$ cat src/rtl/fifo_burst_reader.sv
// Burst read engine for a registered-output sync FIFO: pops exactly len words and
// re-times them onto a valid/ready stream. Optional FIFO_BURST_READER_UNDERRUN_EN adds a stall counter.
module fifo_burst_reader #(
    parameter int BITS_WIDTH = 32,
    parameter int BITS_LEN   = 8
) (
    input  logic                  i_clk,
    input  logic                  i_rst_n,
    input  logic                  start,
    input  logic [BITS_LEN-1:0]   len,
    output logic                  busy,
    output logic                  done,
    input  logic [BITS_WIDTH-1:0] fifo_dout,
    input  logic                  fifo_empty,
    output logic                  fifo_rd_en,
    output logic [BITS_WIDTH-1:0] m_data,
    output logic                  m_valid,
    input  logic                  m_ready,
    output logic                  m_last
`ifdef FIFO_BURST_READER_UNDERRUN_EN
    ,
    output logic [15:0]           underrun_cycles
`endif
);
    typedef enum logic {IDLE, BURST} state_t;

    localparam logic [BITS_LEN:0] CNT_ONE = 1;

    state_t                state_q, state_d;
    logic                  load;
    logic [BITS_LEN:0]     rd_left, beat_left;
    logic                  inflight;
    logic [BITS_WIDTH-1:0] mem [3];
    logic [1:0]            wr_ptr, rd_ptr, occ;
    logic                  room, beat_xfer, last_xfer;

    function automatic logic [1:0] ptr_inc(input logic [1:0] p);
        return (p == 2'd2) ? 2'd0 : p + 2'd1;
    endfunction

    // Queue slots plus the word still in the FIFO's output register must never exceed 3.
    assign room       = ({1'b0, occ} + {2'b00, inflight}) < 3'd3;
    assign busy       = (state_q == BURST);
    assign fifo_rd_en = busy & ~fifo_empty & (|rd_left) & room;
    assign m_valid    = (occ != 2'd0);
    assign m_data     = mem[rd_ptr];
    assign m_last     = m_valid & (beat_left == CNT_ONE);
    assign beat_xfer  = m_valid & m_ready;
    assign last_xfer  = beat_xfer & (beat_left == CNT_ONE);

    always_comb begin
        state_d = state_q;
        load    = 1'b0;
        unique case (state_q)
            IDLE: if (start) begin
                state_d = BURST;
                load    = 1'b1;
            end
            BURST: if (last_xfer) state_d = IDLE;
            default: state_d = IDLE;
        endcase
    end

    always_ff @(posedge i_clk or negedge i_rst_n) begin
        if (!i_rst_n) begin
            state_q   <= IDLE;
            rd_left   <= '0;
            beat_left <= '0;
            inflight  <= 1'b0;
            wr_ptr    <= 2'd0;
            rd_ptr    <= 2'd0;
            occ       <= 2'd0;
            done      <= 1'b0;
            for (int i = 0; i < 3; i++) mem[i] <= '0;
        end else begin
            state_q  <= state_d;
            done     <= last_xfer;
            inflight <= fifo_rd_en;
            // len of zero encodes the full 2**BITS_LEN burst via the extra MSB
            if (load) begin
                rd_left   <= {(len == '0), len};
                beat_left <= {(len == '0), len};
            end else begin
                if (fifo_rd_en) rd_left   <= rd_left - CNT_ONE;
                if (beat_xfer)  beat_left <= beat_left - CNT_ONE;
            end
            if (inflight) begin
                mem[wr_ptr] <= fifo_dout;
                wr_ptr      <= ptr_inc(wr_ptr);
            end
            if (beat_xfer) rd_ptr <= ptr_inc(rd_ptr);
            unique case ({inflight, beat_xfer})
                2'b10:   occ <= occ + 2'd1;
                2'b01:   occ <= occ - 2'd1;
                default: occ <= occ;
            endcase
        end
    end

`ifdef FIFO_BURST_READER_UNDERRUN_EN
    logic stall;
    assign stall = busy & (|rd_left) & room & fifo_empty;

    always_ff @(posedge i_clk or negedge i_rst_n) begin
        if (!i_rst_n)
            underrun_cycles <= 16'h0000;
        else if (load)
            underrun_cycles <= 16'h0000;
        else if (stall && underrun_cycles != 16'hFFFF)
            underrun_cycles <= underrun_cycles + 16'h0001;
    end
`endif

endmodule

$ cat config.mk
export PLATFORM = ihp-sg13g2
export DESIGN_NAME = fifo_burst_reader
export DESIGN_NICKNAME = d
export VERILOG_FILES = /design/src/rtl/fifo_burst_reader.sv
export SDC_FILE = /design/constraint.sdc
export NUM_CORES = 1
export LEC_CHECK = 0
export ABC_AREA = 1
export ABC_CLOCK_PERIOD_IN_PS = 2200
export BUFFER_PORTS_ARGS = -buffer_cell sg13g2_buf_2
export CAP_MARGIN = 20
export CORE_UTILIZATION = 38
export DETAILED_ROUTE_END_ITERATION = 10
export GPL_ROUTABILITY_DRIVEN = 0
export SLEW_MARGIN = 20
export SYNTH_ARGS = -nofsm -noshare
export SYNTH_HDL_FRONTEND = slang
export SYNTH_SLANG_ARGS = --single-unit
$ cat constraint.sdc
create_clock -name i_clk -period 2.2 [get_ports i_clk]
set_clock_uncertainty 0.05 [all_clocks]
set_input_delay 0 -clock i_clk [delete_from_list [all_inputs] [get_ports i_clk]]
set_output_delay 0 -clock i_clk [all_outputs]
set_load 0.03 [all_outputs]
; ---- Yosys cells after proc, flatten, opt, wreduce, memory -nomap -nowiden
; Cells that the tools add are included.
[word_totals]
input_bits = 45
word_cells = 61
output_inout_bits = 37
ff_bits = 123
[op_classes]
n_lt_le_gt_ge = 4
add_sub_neg = 7
mux = 17
bitwise = 10
n_reduce_logical = 7
eq_ne = 5
[op_table]
columns = cell, count
row1 = $bwmux W96, 1
row2 = $mux W32, 3
row3 = $bmux W32 S2, 1
row4 = $demux W32 S2, 1
row5 = $mux W9, 4
row6 = $sub A9 B1 Y9 const B, 2
row7 = $eq A9 B1 Y1 const B, 1
row8 = $reduce_or A9 Y1, 1
row9 = $logic_not A8 Y1, 1
row10 = $reduce_bool A2 Y1, 4
row11 = $add A2 B1 Y2 const B, 3
row12 = $and A1 B1 Y1, 6
row13 = $eq A2 B2 Y1 const B, 3
row14 = $ge A3 B3 Y1 const B, 2
row15 = $not A2 Y3, 2
row16 = $mux W2, 2
row17 = $pmux W2 S2, 1
row18 = $add A2 B1 Y3, 1
row19 = $lt A3 B1 Y1 const B, 1
row20 = $lt A3 B2 Y1 const B, 1
row21 = $mux W1, 3
row22 = $eq A2 B1 Y1 const B, 1
row23 = $not A1 Y1, 2
row24 = $pmux W1 S2, 1
row25 = other kinds (2), 2

; ---- Logic depth before layout (Yosys ltp)
; Gate-level depths: netlist (run 1).
[depth]
depth_word = 6
mapped_depth = 11
ltp_nobuf = 11

; ---- Worst setup path before layout (run 1)
; OpenSTA, ideal clock, no wires.
[synth_path]
path_type = register to register
start = register occ[0]
end = register state_q (netlist: busy)
arrival_ns = 1.173
slack_ns = 0.851
setup_ns = 0.126
synth_period_minus_slack_ns = 1.349
n_path_buf = 0
required_time_ns = 2.024
stages_incl_launch_ff = 6
cell_sequence = dfrbpq_1 nand2b_1 nand3_1 nor4_1 and2_1 o21ai_1
[synth_via]
elab_chain_len = 5
[synth_lines]
columns = item, line_no
row1 = "start, declared", 34  ; logic [1:0] wr_ptr, rd_ptr, occ;
row2 = "start signal, assigned", 93  ; 2'b10: occ <= occ + 2'd1;
row3 = "start signal, assigned", 94  ; 2'b01: occ <= occ - 2'd1;
row4 = $reduce_bool A2 Y1, 45  ; assign m_valid = (occ != 2'd0);
row5 = named net m_valid, 17  ; output logic m_valid,
row6 = $and A1 B1 Y1, 48  ; assign beat_xfer = m_valid & m_ready;
row7 = $and A1 B1 Y1, 49  ; assign last_xfer = beat_xfer & (beat_left == CNT_ONE);
row8 = named net last_xfer, 35  ; logic room, beat_xfer, last_xfer;
row9 = $mux W1, 59  ; BURST: if (last_xfer) state_d = IDLE;
row10 = $pmux W1 S2, 54  ; unique case (state_q)
row11 = named net state_d, 29  ; state_t state_q, state_d;
row12 = "end signal, assigned", 76  ; state_q <= state_d;
row13 = "end, declared", 29
; The timed path passes the listed nets, and every way through them passes these cells.
; A chain may end at the register's enable or synchronous reset.

; ---- Final worst setup path (run 1)
[layout_path]
start = input port len[3]
end = register rd_left[8]
[layout_via]
elab_chain_len = 2
[layout_lines]
columns = item, line_no
row1 = "start, declared", 10  ; input logic [BITS_LEN-1:0] len,
row2 = $logic_not A8 Y1, 81  ; rd_left <= {(len == '0), len};
row3 = $mux W9, 80  ; if (load) begin
row4 = "end signal, assigned", 81
row5 = "end signal, assigned", 84  ; if (fifo_rd_en) rd_left <= rd_left - CNT_ONE;
row6 = "end, declared", 31  ; logic [BITS_LEN:0] rd_left, beat_left;
; Every way passes these cells.

==> impl_metrics.toml, run 1 <==
[die]
n_tap_cell = 0
die_w_um = 201
core_area_um2 = 26800
vertical_die_dimension_um = 201
start_util_pct = 38.9
ioPinCount = 82
dieArea_um2 = 40300
row_count = 43

[critical_path]
critical_path_depth = 8
cp_max_fo = 2
r2r_cells = 9
timing.critical_path.to_type = "flop"
path_class = "in2reg"
regToRegEndpoint = "beat_left[6]$_DFFE_PN0P_"
critPathMostFrequentCell = "dlygate4sd3_1"
crit_buf_inv = 5
timing.reg2reg.setup_slack_ps = 520
worstSetupEndpoint = "rd_left[8]$_DFFE_PN0P_"
critical_path_required_ps = 2390
cp-startpoint = "len[3]"
critical-path-slowest-cell = "dlygate4sd3_1"
timing.critical_path.slowest_cell_delay_ps = 430
family_with_the_most_delay_on_the_worst_path = "buffers and inverters"
worst_ep_arrival_time_ps = 1920
critical_path.reg2reg.startpoint = "occ[1]$_DFFE_PN0P_"
worstPathCellList = "dlygate4sd3_1 -> buf_2 -> nor4_1 -> dlygate4sd3_1 -> nand3_1 -> dlygate4sd3_1 -> nand2_1 -> dlygate4sd3_1"
start_kind = "input port"

[grt]
grt_first_pass_wirelength_um = 33000
grt_antenna_before_repair = 0
grt_pass1_vias = 5197
track_usage_pct = 7.07
pin_count_of_the_biggest_net_entering_global_routing = 17
grt_ovf = 0

[power]
power.ir.vdd_worst_mv = 11.0
p_leak_uw = 0.909
p_total_uw = 10700
power_density_nw_per_um2 = 779

[timing]
worst_slew_pin_slew_ps = 373
hold_viol = 0
tcrit_tclk_final_pct = 78.5
finalSetupViolations = 0
setup_tns_ps = 0
setup_ws_ps = 472
finalHoldWorstSlack_ps = 176
rsz0062_at_grt = "no"
layout_min_cycle_time_ps = 1730
fanout_violations = 1
drv_slew = 0
clock.fmax_mhz = 579
worst_slew_margin_relative_to_its_limit_pct = 85.1

[drt]
ant_nets = 0
dr_total_vias = 4986
drc_marker_count_from_the_first_detailed_route_iteration = 224
routed_via_density = 5.56
routedWlPerCell_um = 23.1
detailedRoute.firstPassIterationCount = 4
wirelength_um = 20700
detail_route.drc_violations = 0

[yosys]
synthFlopType = "dfrbpq_1"
synth_fp_nets = 723
gate_count_post_synth = 678
synth_seq_cells = 123
netlist_area_before_placement_um2 = 10400
post_synth_num_cell_types = 24
synth_area_per_cell_um2 = 15.4
synth_seq_area_share_pct = 57.7
yosys_warnings = 1

[flow_run]
timing.max_cap.violations = 0

[finish]
finalNetCount = 939
drive_gt1_share_pct = 15.7
number_of_filler_instances_in_the_final_layout = 1588
area.growth.synth_to_final_pct = 31.8
inserted_diodes = 0

[outcome]
status = "finished, violations left"
violations = "fanout limit"

[worst_hold_path]
class_of_the_most_critical_hold_timing_path = "in2reg"
worstHoldStart = "fifo_dout[28]"

[placement]
io_buffers = 81
place_worst_setup_slack_ps = 817
dpl.hpwl_um = 15200

[clock_network]
cts_setup_buffers = 0
clk_latency_ps = 360
cts_root_buf = "buf_8"
htree_levels = 5
cts_buffers = 49
cts_tree = "built"
numClockSinks = 123
clock_transition_at_the_registers_of_the_reported_paths_ps = 20
cts-root-to-sink-buffers = 3
==> what timing repair did <==
item,CTS,global route
gates resized for setup,0,0
hold buffers,50,0
endpoints found under the hold margin,128,0
==> worst reg2reg max path, stage by stage, from the launching register on <==
cell           delay (ps)
dfrbpq_1              180
inv_1                  60
nand2b_1              130
nand2_2                80
buf_1                 130
inv_1                 100
nor2_1                240
a22oi_1               120
dlygate4sd3_1         430
o21ai_1                40
==> cell usage after synthesis (all sizes together), types with 2 or more instances <==
master	instances	share of area (%)
nand2	234	16
dfrbpq	123	58
o21ai	115	10
inv	60	3.1
nand3	56	4.9
buf	37	2.7
nor2	21	1.6
a22oi	5	0.52
xnor2	5	0.70
a21oi	4	0.35
and2	3	0.26
nor4	3	0.31
xor2	3	0.42
nand2b	2	0.17
nor2b	2	0.17
nor3	2	0.24
==> how the worst min path moves through the flow <==
stage,end,slack (ps),cells past startpoint
2_1_floorplan,beat_left[0]$_DFFE_PN0P_,50,0
3_3_place_gp,mem[57]$_DFFE_PN0P_,170,3
3_5_place_dp,mem[78]$_DFFE_PN0P_,170,3
4_1_cts,mem[41]$_DFFE_PN0P_,150,4
5_1_grt,mem[11]$_DFFE_PN0P_,160,4
6_report,mem[60]$_DFFE_PN0P_,180,4
==> report_power, final <==
group,switching [uW],internal (uW)
Sequential,371,4500
Clock,859,2160
Combinational,1790,1030
Total,3020,7690
==> flip-flops by register name, summed over array words and instances, names as in the netlist <==
name and flops:
wr_ptr 2, occ 2, done 1, busy 1, rd_ptr 2, rd_left 9, inflight 1, mem 96
beat_left 9
==> final cells by class <==
class | count | area [um^2] | area share [%]
multi-input combinational | 458 | 3800 | 27.6
clock buffer | 49 | 1500 | 10.9
inverter | 60 | 328 | 2.39
sequential | 123 | 6030 | 43.8
timing repair buffer | 202 | 2070 | 15.0
clock inverter | 5 | 27.2 | 0.198
==> stage by stage <==
step / util [%] / std cells / cell area (um^2)
floorplan: - / 678 / 10400
global placement: 42.5 / 793 / 11400
detailed placement: 42.5 / 793 / 11400
CTS: 51.2 / 897 / 13700
global route: 51.2 / 897 / 13700
finish: 51.2 / 897 / 13700
==> placed cells by master, fill, tap and decap left out, drive strengths merged <==
master,Yosys,layout
a21oi,4,4
o21ai,115,115
nor2,21,21
xor2,3,3
dlygate4sd3,0,50
nand3b,1,1
or2,1,1
nand3,56,56
xnor2,5,5
nor4,3,3
buf,37,201
and2,3,3
a22oi,5,5
nor2b,2,2
inv,60,65
nor3,2,2
nand4,1,1
nand2b,2,2
dfrbpq,123,123
nand2,234,234
==> layer usage <==
layer | vias to the layer above | routed length [um] | GRT usage (%)
Metal5 | - | 0 | 0
Metal4 | 0 | 166 | 0.0444
Metal2 | 2227 | 11300 | 16.9
Metal3 | 35 | 9280 | 11.8
Metal1 | 2724 | - | -
==> kinds of logic after synthesis <==
logic type             Yosys count  share of synthesized area (%)
XOR/XNOR                         8                           1.11
buffers and inverters           97                           5.88
flip-flops                     123                           57.7
AND/OR/NAND/NOR                326                           24.4
AO/OA/AOI/OAI                  124                           10.9
Note: power is estimated with default switching activity, not from simulation.
==> run 2, diff against run 1 <==
--- a/config.mk
+++ b/config.mk
@@ -6,7 +6,7 @@
 export NUM_CORES = 1
 export LEC_CHECK = 0
 export ABC_AREA = 1
-export ABC_CLOCK_PERIOD_IN_PS = 2200
+export ABC_CLOCK_PERIOD_IN_PS = 1600
 export BUFFER_PORTS_ARGS = -buffer_cell sg13g2_buf_2
 export CAP_MARGIN = 20
 export CORE_UTILIZATION = 38
==> constraint.sdc (replaced) <==
create_clock -name i_clk -period 1.6 [get_ports i_clk]
set_clock_uncertainty 0.05 [all_clocks]
set_input_delay 0 -clock i_clk [delete_from_list [all_inputs] [get_ports i_clk]]
set_output_delay 0 -clock i_clk [all_outputs]
set_load 0.03 [all_outputs]
==> run 2 against run 1 <==
  * The flow still finishes with violations (fanout limit)
  * Design area increased by 0.53%
  * First-iteration DRC count fell by 32%
  * Non-clock buffer count is 9 higher
  * Cell count is 1.0% higher
  * Sequential cell count unchanged
  * Sequential share of layout area fell by 0.23 points
  * Via count up 1.2%
  * Worst setup slack worse by 350 ps
  * Total power up 38%
  * Sequential power grew 37%
  * Register-to-register slack worse by 390 ps
  * Largest power group unchanged
==> impl_metrics.toml, run 2 (synthesis results as in run 1) <==
[outcome]
status = "finished, violations left"
violations = "fanout limit"

[finish]
finalNetCount = 948
final_util_pct = 51.5
drive_gt1_share_pct = 16.6
inserted_diodes = 0
registers.top_by_ff_count = "mem"
layout.cells.most_common_list = "nand2_1 (230), dfrbpq_1 (123), o21ai_1 (115)"
largest_register_ff_count = 96
biggestRegsByFlops = "mem: 96 flops, beat_left: 9 flops, rd_left: 9 flops"
area.growth.synth_to_final_pct = 32.4
final_cell_count_no_fill = 906
layout.cells.most_common = "nand2_1"
number_of_filler_instances_in_the_final_layout = 1543

[placement]
place.detailed.instances = 799
dpl.hpwl_um = 15300
io_buffers = 81

[critical_path]
timing.critical_path.slowest_cell_delay_ps = 210
cp_max_fo = 7
family_with_the_most_delay_on_the_worst_path = "simple AND/OR/NAND/NOR gates"
path_class = "reg2reg"
r2r_cells = 9
start_kind = "flop"
critical_path.reg2reg.startpoint = "rd_left[0]$_DFFE_PN0P_"
critical-path-slowest-cell = "dfrbpq_1"
worstPathCellList = "nor2_2 -> nand3_1 -> nor3_2 -> nand4_1 -> nand2_2 -> buf_1 -> nand2_2 -> nand2_1 -> nand2_1"
crit_buf_inv = 1
cp-startpoint = "rd_left[0]$_DFFE_PN0P_"
timing.critical_path.to_type = "flop"
regToRegEndpoint = "rd_left[2]$_DFFE_PN0P_"
timing.reg2reg.setup_slack_ps = 130
worst_ep_arrival_time_ps = 1670
critical_path_required_ps = 1800

[die]
row_count = 43
start_util_pct = 38.9
ioPinCount = 82
die_w_um = 201
dieArea_um2 = 40300
n_tap_cell = 0
core_area_um2 = 26800
vertical_die_dimension_um = 201

[grt]
pin_count_of_the_biggest_net_entering_global_routing = 17
grt_first_pass_wirelength_um = 33000
grt_ovf = 0
track_usage_pct = 7.19
metal3_usage_pct = 12.1
metal2_usage_pct = 17.1
grtUsagemetal4_pct = 0
grt_antenna_before_repair = 0
grt.busiest_layer = "Metal2"
grt_pass1_vias = 5346

[timing]
setup_tns_ps = 0
layout_min_cycle_time_ps = 1470
fanout_violations = 1
worst_slew_margin_relative_to_its_limit_pct = 89.0
hold_viol = 0
tcrit_tclk_final_pct = 92.1
clock.fmax_mhz = 679
rsz0062_at_grt = "no"
finalHoldWorstSlack_ps = 162
worst_slew_pin_slew_ps = 275
drv_slew = 0
finalSetupViolations = 0

[drt]
routed_via_density = 5.57
metal4RoutedLength_um = 189
drt-metal2-wl_um = 11100
wirelength_um = 20900
detailedRoute.firstPassIterationCount = 4
metal3RoutedLength_um = 9640
routedWlPerCell_um = 23.1
drc_marker_count_from_the_first_detailed_route_iteration = 153
detail_route.drc_violations = 0
dr_total_vias = 5045
ant_nets = 0

[power]
p_leak_uw = 0.911
power_density_nw_per_um2 = 1070
power.ir.vdd_worst_mv = 17.6
p_total_uw = 14800

[clock_network]
cts_buffers = 49
cts_root_buf = "buf_8"
clk_latency_ps = 370
cts_tree = "built"
htree_levels = 5
clock_transition_at_the_registers_of_the_reported_paths_ps = 20
numClockSinks = 123
cts-root-to-sink-buffers = 3

[worst_hold_path]
min_to = "mem[39]$_DFFE_PN0P_"
worstHoldStart = "fifo_dout[7]"
class_of_the_most_critical_hold_timing_path = "in2reg"
hold-path-cell-count = 4

[flow_run]
timing.max_cap.violations = 0
==> run 2: cell count changes in the layout (fill, tap and decap cells not counted) <==
cell	delta
buf_1	+8
dlygate4sd3_1	-4
buf_2	+3
nor2_1	-3
nor2_2	+3
buf_4	+1
buf_8	+1
nor2b_1	-1
nor2b_2	+1
==> run 2: worst min-delay path, cell delays in order <==
cell and delay [ps]:
dlygate4sd3_1 360, buf_2 70, inv_1 60, o21ai_1 60
==> run 2: report_power, final <==
part	total [uW]	internal, uW	switching, uW
logic	3960	1460	2500
clock network	4150	2970	1180
registers	6690	6190	496
total	14800	10600	4180
==> run 2: per-layer routing <==
metal,part of all wire [%],vias up
Metal5,0.029,-
Metal4,0.90,2
Metal3,46,49
Metal2,53,2255
Metal1,-,2739
==> run 2: worst max path at each step <==
stage,endpoint,slack [ps],cells past startpoint
detailed placement,rd_left[2]$_DFFE_PN0P_,240,8
CTS,m_data[3],1,5
global placement,m_data[21],310,6
global route,rd_left[2]$_DFFE_PN0P_,8,9
finish,rd_left[2]$_DFFE_PN0P_,130,9
floorplan,busy$_DFF_PN0_,250,5
==> run 2: per-stage QoR <==
step           worst slack [ps]  area (um^2)
2_1_floorplan               251        10400
3_3_place_gp                308        11500
3_5_place_dp                241        11500
4_1_cts                    1.39        13700
5_1_grt                    8.27        13800
6_report                    126        13800
==> run 2: timing repair <==
| action | CTS | global route |
|---|---|---|
| gates resized for setup | 2 | 3 |
| setup endpoints to repair | 26 | 31 |
| setup buffers | 0 | 7 |
| hold buffers | 45 | 1 |
| hold endpoints to repair | 122 | 1 |
| pin swaps | 0 | 3 |
==> run 2: layout make-up <==
type | instances | area [um^2] | share of cell area (%)
multi-input combinational | 458 | 3810 | 27.6
sequential | 123 | 6030 | 43.6
clock inverter | 5 | 27.2 | 0.197
clock buffer | 49 | 1500 | 10.9
timing repair buffer | 211 | 2120 | 15.4
inverter | 60 | 328 | 2.38
